`src/rtl/ps2_keyboard_matrix.sv`:
```
// PS/2 set-2 receiver that maintains the ZX 8x5 key matrix and drives the port #FE kd lines.
// Optional macro PS2_EXTKEYS_EN adds composite keys (arrows, Backspace, right Ctrl).
module ps2_keyboard_matrix #(
    parameter int unsigned FILTER_LEN     = 4,
    parameter int unsigned TIMEOUT_CYCLES = 7000
) (
    input  logic       clkcpu,
    input  logic       rst_n,
    input  logic       ps2_clk,
    input  logic       ps2_dat,
    input  logic [7:0] addr_hi,
    output logic [4:0] kd,
    output logic       key_rst
);
    localparam int unsigned FW = (FILTER_LEN > 1) ? $clog2(FILTER_LEN) : 1;
    localparam int unsigned TW = $clog2(TIMEOUT_CYCLES + 1);
    localparam logic [FW-1:0] FILT_LAST = FW'(FILTER_LEN - 1);
    localparam logic [TW-1:0] TO_MAX    = TW'(TIMEOUT_CYCLES);

    localparam logic [1:0] StIdle   = 2'd0;
    localparam logic [1:0] StData   = 2'd1;
    localparam logic [1:0] StParity = 2'd2;
    localparam logic [1:0] StStop   = 2'd3;

    logic [1:0]    r_clk_sync;
    logic [1:0]    r_dat_sync;
    logic          r_clk_filt;
    logic [FW-1:0] r_filt_cnt;
    logic          r_fall;
    logic          w_clk_s;
    logic          w_dat_s;

    assign w_clk_s = r_clk_sync[1];
    assign w_dat_s = r_dat_sync[1];

    always_ff @(posedge clkcpu or negedge rst_n) begin
        if (!rst_n) begin
            r_clk_sync <= 2'b11;
            r_dat_sync <= 2'b11;
            r_clk_filt <= 1'b1;
            r_filt_cnt <= '0;
            r_fall     <= 1'b0;
        end else begin
            r_clk_sync <= {r_clk_sync[0], ps2_clk};
            r_dat_sync <= {r_dat_sync[0], ps2_dat};
            r_fall     <= 1'b0;
            if (w_clk_s == r_clk_filt) begin
                r_filt_cnt <= '0;
            end else if (r_filt_cnt == FILT_LAST) begin
                r_clk_filt <= w_clk_s;
                r_filt_cnt <= '0;
                r_fall     <= ~w_clk_s;
            end else begin
                r_filt_cnt <= r_filt_cnt + FW'(1);
            end
        end
    end

    logic [1:0]    r_state;
    logic [2:0]    r_bit_cnt;
    logic [7:0]    r_shift;
    logic          r_par_ok;
    logic [TW-1:0] r_to_cnt;
    logic          r_rx_valid;
    logic [7:0]    r_rx_byte;

    always_ff @(posedge clkcpu or negedge rst_n) begin
        if (!rst_n) begin
            r_state    <= StIdle;
            r_bit_cnt  <= '0;
            r_shift    <= '0;
            r_par_ok   <= 1'b0;
            r_to_cnt   <= '0;
            r_rx_valid <= 1'b0;
            r_rx_byte  <= '0;
        end else begin
            r_rx_valid <= 1'b0;
            if (r_fall) begin
                r_to_cnt <= '0;
            end else if (r_to_cnt != TO_MAX) begin
                r_to_cnt <= r_to_cnt + TW'(1);
            end

            if (r_fall) begin
                case (r_state)
                    StIdle: begin
                        if (!w_dat_s) begin
                            r_state   <= StData;
                            r_bit_cnt <= '0;
                        end
                    end
                    StData: begin
                        r_shift   <= {w_dat_s, r_shift[7:1]};
                        r_bit_cnt <= r_bit_cnt + 3'd1;
                        if (r_bit_cnt == 3'd7) r_state <= StParity;
                    end
                    StParity: begin
                        r_par_ok <= ^{r_shift, w_dat_s};
                        r_state  <= StStop;
                    end
                    default: begin
                        if (w_dat_s && r_par_ok) begin
                            r_rx_valid <= 1'b1;
                            r_rx_byte  <= r_shift;
                        end
                        r_state <= StIdle;
                    end
                endcase
            end else if (r_state != StIdle && r_to_cnt == TO_MAX) begin
                // Keyboard stalled mid-frame: drop the partial byte.
                r_state <= StIdle;
            end
        end
    end

    // Matrix position as octal {row, col}.
    logic       w_map_hit;
    logic [5:0] w_map_rc;
    logic [5:0] w_map_idx;

    always_comb begin
        w_map_hit = 1'b1;
        w_map_rc  = 6'o00;
        case (r_rx_byte)
            8'h12, 8'h59: w_map_rc = 6'o00;
            8'h1A: w_map_rc = 6'o01;  8'h22: w_map_rc = 6'o02;  8'h21: w_map_rc = 6'o03;
            8'h2A: w_map_rc = 6'o04;
            8'h1C: w_map_rc = 6'o10;  8'h1B: w_map_rc = 6'o11;  8'h23: w_map_rc = 6'o12;
            8'h2B: w_map_rc = 6'o13;  8'h34: w_map_rc = 6'o14;
            8'h15: w_map_rc = 6'o20;  8'h1D: w_map_rc = 6'o21;  8'h24: w_map_rc = 6'o22;
            8'h2D: w_map_rc = 6'o23;  8'h2C: w_map_rc = 6'o24;
            8'h16: w_map_rc = 6'o30;  8'h1E: w_map_rc = 6'o31;  8'h26: w_map_rc = 6'o32;
            8'h25: w_map_rc = 6'o33;  8'h2E: w_map_rc = 6'o34;
            8'h45: w_map_rc = 6'o40;  8'h46: w_map_rc = 6'o41;  8'h3E: w_map_rc = 6'o42;
            8'h3D: w_map_rc = 6'o43;  8'h36: w_map_rc = 6'o44;
            8'h4D: w_map_rc = 6'o50;  8'h44: w_map_rc = 6'o51;  8'h43: w_map_rc = 6'o52;
            8'h3C: w_map_rc = 6'o53;  8'h35: w_map_rc = 6'o54;
            8'h5A: w_map_rc = 6'o60;  8'h4B: w_map_rc = 6'o61;  8'h42: w_map_rc = 6'o62;
            8'h3B: w_map_rc = 6'o63;  8'h33: w_map_rc = 6'o64;
            8'h29: w_map_rc = 6'o70;  8'h14: w_map_rc = 6'o71;  8'h3A: w_map_rc = 6'o72;
            8'h31: w_map_rc = 6'o73;  8'h32: w_map_rc = 6'o74;
            default: w_map_hit = 1'b0;
        endcase
        w_map_idx = 6'(w_map_rc[5:3]) * 6'd5 + 6'(w_map_rc[2:0]);
    end

    logic        r_brk;
    logic        r_ext;
    logic        r_key_rst;
    logic [39:0] r_key;
    logic        w_key_ev;

    assign w_key_ev = r_rx_valid && r_rx_byte != 8'hF0 && r_rx_byte != 8'hE0 &&
                      r_rx_byte != 8'hAA && r_rx_byte != 8'hFA;

    always_ff @(posedge clkcpu or negedge rst_n) begin
        if (!rst_n) begin
            r_brk     <= 1'b0;
            r_ext     <= 1'b0;
            r_key_rst <= 1'b0;
            r_key     <= '0;
        end else if (r_rx_valid) begin
            if (r_rx_byte == 8'hF0) begin
                r_brk <= 1'b1;
            end else if (r_rx_byte == 8'hE0) begin
                r_ext <= 1'b1;
            end else if (w_key_ev) begin
                r_brk <= 1'b0;
                r_ext <= 1'b0;
                if (!r_ext && r_rx_byte == 8'h07) begin
                    r_key_rst <= ~r_brk;
                end else if (!r_ext && w_map_hit) begin
                    r_key[w_map_idx] <= ~r_brk;
                end
            end
        end
    end

    logic [39:0] w_matrix;

`ifdef PS2_EXTKEYS_EN
    // Held composite keys: left, right, down, up, backspace, right ctrl.
    logic [5:0]  r_cmp;
    logic [5:0]  w_cmp_sel;
    logic [39:0] w_cmp_key;

    always_comb begin
        w_cmp_sel = '0;
        if (r_ext) begin
            case (r_rx_byte)
                8'h6B:   w_cmp_sel[0] = 1'b1;
                8'h74:   w_cmp_sel[1] = 1'b1;
                8'h72:   w_cmp_sel[2] = 1'b1;
                8'h75:   w_cmp_sel[3] = 1'b1;
                8'h14:   w_cmp_sel[5] = 1'b1;
                default: w_cmp_sel    = '0;
            endcase
        end else if (r_rx_byte == 8'h66) begin
            w_cmp_sel[4] = 1'b1;
        end
    end

    always_ff @(posedge clkcpu or negedge rst_n) begin
        if (!rst_n) begin
            r_cmp <= '0;
        end else if (w_key_ev) begin
            r_cmp <= r_brk ? (r_cmp & ~w_cmp_sel) : (r_cmp | w_cmp_sel);
        end
    end

    always_comb begin
        w_cmp_key     = '0;
        w_cmp_key[0]  = |r_cmp[4:0];
        w_cmp_key[19] = r_cmp[0];
        w_cmp_key[22] = r_cmp[1];
        w_cmp_key[24] = r_cmp[2];
        w_cmp_key[23] = r_cmp[3];
        w_cmp_key[20] = r_cmp[4];
        w_cmp_key[36] = r_cmp[5];
    end

    assign w_matrix = r_key | w_cmp_key;
`else
    assign w_matrix = r_key;
`endif

    logic [4:0] w_col_any;

    always_comb begin
        w_col_any = '0;
        for (int r = 0; r < 8; r++) begin
            if (!addr_hi[r]) w_col_any = w_col_any | w_matrix[r*5 +: 5];
        end
    end

    assign kd      = ~w_col_any;
    assign key_rst = r_key_rst;

endmodule
```
`config.mk`:
```
export PLATFORM = asap7
export DESIGN_NAME = ps2_keyboard_matrix
export DESIGN_NICKNAME = d
export VERILOG_FILES = /design/src/rtl/ps2_keyboard_matrix.sv
export SDC_FILE = /design/constraint.sdc
export NUM_CORES = 1
export LEC_CHECK = 0
export ABC_AREA = 1
export BUFFER_PORTS_ARGS = -buffer_cell BUFx2_ASAP7_75t_R
export CELL_PAD_IN_SITES_DETAIL_PLACEMENT = 2
export CELL_PAD_IN_SITES_GLOBAL_PLACEMENT = 2
export CORE_MARGIN = 2.5
export CORE_UTILIZATION = 36
export CORNER = WC
export DETAILED_ROUTE_END_ITERATION = 8
export PLACE_DENSITY = 0.68
export SKIP_CTS_REPAIR_TIMING = 1
export SLEW_MARGIN = 30
export SYNTH_ARGS = -nofsm -noshare
export SYNTH_HDL_FRONTEND = slang
export SYNTH_SLANG_ARGS = --single-unit
```
`constraint.sdc`:
```
# times in ps, capacitances in fF
create_clock -name clkcpu -period 770 [get_ports clkcpu]
set_input_delay 231 -clock clkcpu [delete_from_list [all_inputs] [get_ports clkcpu]]
set_output_delay 231 -clock clkcpu [all_outputs]
set_load 3 [all_outputs]
```
==> results.sh, run 1 <==
export IMPL_status="complete, no violations"
export IMPL_grt_overflow_total=0
export IMPL_chipWidth_um=21.1
export IMPL_synth_area_per_cell_sq_um=0.133
export IMPL_drc=0
export IMPL_worstHoldStart="r_dat_sync[0]"
export IMPL_cts_buffers=9
export IMPL_maxSlewViolCount=0
export IMPL_rsz0062_at_grt="false"
export IMPL_grt_pass1_vias=6234
export IMPL_first_iter_violations=136
export IMPL_setup_slack_ps=35.4
export IMPL_hp_class="register to register"
export IMPL_synth_area_sq_um=93.4
export IMPL_cpPeakStageDelay_ps=134
export IMPL_syn_inst=704
export IMPL_reg2reg_depth=13
export IMPL_crit_type="register to register"
export IMPL_maxCapViolations=0
export IMPL_final_nets=840
export IMPL_final_layout_size_suffix_gt1_frac=0.227
export IMPL_ir_drop_uv=702
export IMPL_grt_first_pass_wirelength_um=3360
export IMPL_antenna_cells=0
export IMPL_grt_max_degree=52
export IMPL_power_density_mw_per_mm2=2020
export IMPL_antenna_left=0
export IMPL_area_growth_pct=12.4
export IMPL_worstSkewPairLatency_ps=101
export IMPL_tns_ps=0
export IMPL_hpwl_um=1740
export IMPL_num_vias=6199
export IMPL_cts_buffer_depth=2
export IMPL_core_region_area_sq_um=251
export IMPL_num_rows=58
export IMPL_register_area_sq_um=33.0
export IMPL_cts_reportedPaths_clkPinSlew_ps=47
export IMPL_period_share=0.954
export IMPL_clock_sinks=87
export IMPL_firstDrtPassIters=3
export IMPL_cts_tree="built"
export IMPL_place_gp_congestion=0.551
export IMPL_ys_seq_area_frac=0.353
export IMPL_critPathCaptureType="register"
export IMPL_crit_fanout=9
export IMPL_grt_use_total=0.0576
export IMPL_root_buffer="BUFx4"
export IMPL_routed_wirelength_um=2130
export IMPL_htreeDepth=3
export IMPL_crit_chain="NAND2x2, NOR2x2, NAND2x1, NAND2x2, NOR3x1, NAND2x1, NOR2x1, XNOR2x2, NOR2x1, INVx1, NOR2x2, NAND3x1, NAND2x1"
export IMPL_fin_crit_ps=735
export IMPL_die_area_sq_um=445
export IMPL_ys_ff_latch=87
export IMPL_tightest_slew_ps=161
export IMPL_yosys_warnings=1
export IMPL_p_leak_uw=1.18
export IMPL_final_cell_mix="128 x NAND2x1, 98 x NOR2x1, 87 x DFFASRHQNx1, 87 x TIEHIx1, 78 x INVx1"
export IMPL_reg2reg_to="r_key[16]"
export IMPL_crit_required_ps=843
export IMPL_finalHoldViolCount=0
export IMPL_crit_top_cell="NAND2x1"
export IMPL_die_y_um=21.1
export IMPL_fmax_ghz=1.36
export IMPL_ys_types=38
export IMPL_clock_skew_ps=11.1
export IMPL_slowest_stage="DFFASRHQNx1"
export IMPL_fillCellCount=1616
export IMPL_whs_endpoint="r_dat_sync[1]"
export IMPL_place_ws_ps=30.4
export IMPL_multi_input_area_sq_um=54.1
export IMPL_hold_depth=1
export IMPL_cp_arrival_ps=808
export IMPL_layout_commonest_cell="NAND2x1"
export IMPL_wl_per_cell_um=2.24
export IMPL_portBuffers=17
export IMPL_r2r_start="r_rx_byte[7]"
export IMPL_start_util=0.372
export IMPL_num_io_pins=18
export IMPL_post_drt_via_cell_ratio=6.53
export IMPL_regToRegSetupSlack_ps=35
export IMPL_relSlewSlack=0.498
export IMPL_start_kind="register"
export IMPL_finalSetupViolCount=0
==> final cells by class <==
cell class,count,area share
flip-flops and latches,87,0.314
clock buffers,9,0.00875
well taps,116,0.0322
tie cells,87,0.0362
clock inverters,7,0.0101
multi-input cells,504,0.515
inverters,91,0.0405
repair buffers,48,0.0428
==> flip-flops by register name, indices dropped and copies added (netlist names), 2 cells and up <==
signal      count
r_rx_byte       8
r_key          40
r_to_cnt       13
r_state         2
r_bit_cnt       3
r_filt_cnt      2
r_shift         8
r_clk_sync      2
r_dat_sync      2
==> stage by stage <==
step,hold WS [ps],util,std cells,area [sq um],power (uW)
2_1_floorplan,67.2,-,790,97.1,138
3_3_place_gp,68.1,0.404,922,101,145
3_5_place_dp,69.8,0.406,926,102,146
4_1_cts,66.2,0.414,942,104,214
5_1_grt,68.1,0.418,949,105,221
6_report,64.5,0.418,949,105,213
==> critical path, delay by kind of cell (launching register included) <==
kind / cells / cell delay, ps
buf+inv: 1 / 56
xor+xnor: 1 / 68
flops: 1 / 134
simple gates: 11 / 444
==> per-layer routing <==
layer | wire length, um | global-route usage | vias up | part of all wire
M3 | 1130 | 0.126 | 168 | 0.53
M5 | 32 | 0.0109 | 0 | 0.015
M7 | 0 | 0 | - | 0
M4 | 92 | 0.00975 | 29 | 0.043
M2 | 869 | 0.129 | 3589 | 0.41
M6 | 0 | 0 | 0 | 0
M1 | - | - | 2413 | -
==> cell families (layout without fill, tap and decap cells) <==
logic type             count (synthesis)  count (layout)  share of synthesized area
XOR/XNOR                              11              11                     0.0189
AO/OA/AOI/OAI                        140             140                      0.172
buffers and inverters                112             155                     0.0671
AND/OR/NAND/NOR                      353             353                      0.389
flip-flops                            87              87                      0.353
other                                  1              87                   0.000468
==> cell usage after synthesis <==
cell           n  area share
OR5x1          1      0.0012
OR2x2          6      0.0056
AND2x4         1      0.0016
OA21x2        22       0.024
XNOR2x2        2      0.0034
DFFASRHQNx1   87        0.35
AOI22x1       10       0.016
NAND2x1      128        0.12
OR3x1          5      0.0047
OAI22x1        1      0.0016
AND5x1         5      0.0062
AO22x1         1      0.0014
AND2x2         9      0.0084
INVx4          1     0.00094
OA22x2        10       0.016
OR4x1          3      0.0033
AO32x1         1      0.0012
NOR2x1        98       0.092
NOR2x2        25       0.039
BUFx12f        1      0.0028
TIEHIx1        1     0.00047
INVx3          4      0.0031
BUFx2         16       0.012
OAI21x1       53       0.066
BUFx6f         4      0.0062
AO21x1        24       0.022
AND3x1        18       0.017
AOI21x1       12       0.015
AND4x1         1      0.0011
XOR2x2         9       0.015
INVx1         78       0.037
NAND2x2       22       0.034
AOI221x1       1      0.0022
INVx2          8      0.0050
NAND3x1       25       0.043
NOR3x1         5      0.0086
OA211x2        5      0.0062
NAND3x2        1      0.0031
==> report_power, final <==
part	switching (uW)	internal, uW
logic	25.0	28.0
registers	9.89	80.8
clock network	44.8	23.0
total	79.7	132
==> worst max-delay path by stage <==
| stage | depth (start not counted) | end | slack, ps | start |
|---|---|---|---|---|
| global placement | 13 | r_key[16] | 44 | r_rx_byte[2] |
| detailed placement | 16 | r_key[30] | 30 | r_rx_byte[2] |
| CTS | 16 | r_key[38] | 23 | r_rx_byte[2] |
| finish | 13 | r_key[16] | 35 | r_rx_byte[7] |
| global route | 13 | r_key[16] | 2 | r_rx_byte[7] |
| floorplan | 15 | r_key[0] | 66 | r_rx_byte[1] |
Note: power is estimated with default switching activity, not from simulation.
==> run 2: changes to the inputs <==
REMOVE_ABC_BUFFERS = 1   (was default)
==> results.sh, run 2 (same netlist as run 1, synthesis figures left out) <==
export IMPL_grt_max_degree=49
export IMPL_largest_register="r_key"
export IMPL_place_gp_congestion=0.548
export IMPL_cts_reportedPaths_clkPinSlew_ps=49
export IMPL_cts_buffer_depth=2
export IMPL_tns_ps=0
export IMPL_cts_buffers=9
export IMPL_fin_crit_ps=737
export IMPL_clock_sinks=87
export IMPL_num_vias=6193
export IMPL_power_density_mw_per_mm2=2030
export IMPL_hp_class="register to register"
export IMPL_crit_fanout=6
export IMPL_wl_m3_um=1100
export IMPL_finish_utilization=0.416
export IMPL_finalSetupViolCount=0
export IMPL_htreeDepth=3
export IMPL_wl_m2_um=916
export IMPL_p_leak_uw=1.15
export IMPL_regToRegSetupSlack_ps=33
export IMPL_critPathCaptureType="register"
export IMPL_dp_cells=923
export IMPL_crit_required_ps=838
export IMPL_fillCellCount=1563
export IMPL_reg2reg_depth=16
export IMPL_crit_type="register to register"
export IMPL_core_region_area_sq_um=251
export IMPL_root_buffer="BUFx4"
export IMPL_fmax_ghz=1.36
export IMPL_routed_wirelength_um=2140
export IMPL_grt_first_pass_wirelength_um=3340
export IMPL_die_area_sq_um=445
export IMPL_power_total_uw=212
export IMPL_rsz0062_at_grt="false"
export IMPL_clock_skew_ps=10.7
export IMPL_m4_wirelength_um=82
export IMPL_layout_commonest_cell="NAND2x1"
export IMPL_final_cell_count_no_fill=943
export IMPL_r2r_start="r_rx_byte[0]"
export IMPL_firstDrtPassIters=2
export IMPL_finalHoldViolCount=0
export IMPL_final_cell_mix="128 x NAND2x1, 98 x NOR2x1, 87 x DFFASRHQNx1, 87 x TIEHIx1, 78 x INVx1"
export IMPL_die_y_um=21.1
export IMPL_ir_drop_uv=878
export IMPL_antenna_cells=0
export IMPL_tightest_slew_ps=175
export IMPL_start_kind="register"
export IMPL_routed_top_layer="M5"
export IMPL_final_nets=834
export IMPL_post_drt_via_cell_ratio=6.57
export IMPL_wl_per_cell_um=2.27
export IMPL_grt_overflow_total=0
export IMPL_period_share=0.957
export IMPL_maxCapViolations=0
export IMPL_final_layout_size_suffix_gt1_frac=0.221
export IMPL_start_util=0.372
export IMPL_final_area_sq_um=105
export IMPL_maxSlewViolCount=0
export IMPL_reg2reg_to="r_key[37]"
export IMPL_chipWidth_um=21.1
export IMPL_status="complete, no violations"
export IMPL_num_io_pins=18
export IMPL_critPathCapture="r_key[37]"
export IMPL_portBuffers=17
export IMPL_top_regs="r_key: 40 flops, r_to_cnt: 13 flops"
export IMPL_first_iter_violations=108
export IMPL_antenna_left=0
export IMPL_place_area_sq_um=102
export IMPL_area_growth_pct=12.0
export IMPL_crit_start="r_rx_byte[0]"
export IMPL_largest_reg_flops=40
export IMPL_cp_arrival_ps=805
export IMPL_hpwl_um=1710
export IMPL_drc=0
export IMPL_relSlewSlack=0.454
export IMPL_grt_pass1_vias=6188
export IMPL_num_rows=58
export IMPL_grt_use_total=0.0576
export IMPL_cts_tree="built"
export IMPL_worstSkewPairLatency_ps=102
run 2: worst min path at each step:
| stage | end | cells after the start | startpoint | slack, ps |
|---|---|---|---|---|
| after floorplan | r_clk_sync[1] | 1 | r_clk_sync[0] | 67 |
| after global placement | r_dat_sync[1] | 1 | r_dat_sync[0] | 68 |
| after detailed placement | r_dat_sync[1] | 1 | r_dat_sync[0] | 69 |
| after CTS | r_dat_sync[1] | 1 | r_dat_sync[0] | 68 |
| after global routing | r_dat_sync[1] | 1 | r_dat_sync[0] | 69 |
| final | r_dat_sync[1] | 1 | r_dat_sync[0] | 67 |
run 2: area by class of cell:
class,count,area [sq um],share of cell area
Clock inverter,7,1.65,0.0158
Multi-Input combinational cell,504,54.1,0.517
Tap cell,116,3.38,0.0324
Inverter,91,4.26,0.0407
Tie cell,87,3.81,0.0364
Sequential cell,87,33.0,0.315
Clock buffer,9,0.919,0.00879
Timing Repair Buffer,42,3.47,0.0332
run 2: stage by stage:
stage | hold WS, ps | setup WS, ps
2_1_floorplan | 67.2 | 41.9
5_1_grt | 69.5 | 3.95
3_3_place_gp | 67.9 | 34.2
4_1_cts | 68.5 | 11.1
3_5_place_dp | 69.2 | 18.6
6_report | 67.4 | 33.3
run 2: where the power goes:
part / switching (uW) / internal, uW / leakage [uW]
sequential: 9.55 / 80.8 / 0.167
clock: 45.3 / 23.0 / 0.0306
combinational: 25.5 / 27.3 / 0.958
run 2: critical path, cell delays in order, from the launching register on:
cell,delay (ps)
DFFASRHQNx1,149
INVx2,45
NOR2x1,34
NAND2x1,48
NOR2x2,40
NOR2x2,27
NAND2x1,19
NOR2x1,24
AND2x2,45
NAND2x2,20
NAND2x1,24
XOR2x2,64
INVx2,20
AOI21x1,22
NAND2x1,64
OAI21x1,30
NAND2x1,26
run 2: layer usage:
layer	track usage	up-vias
M4	0.0109	26
M3	0.121	149
M7	0	-
M6	0	0
M2	0.135	3617
M1	-	2401
M5	0.0116	0
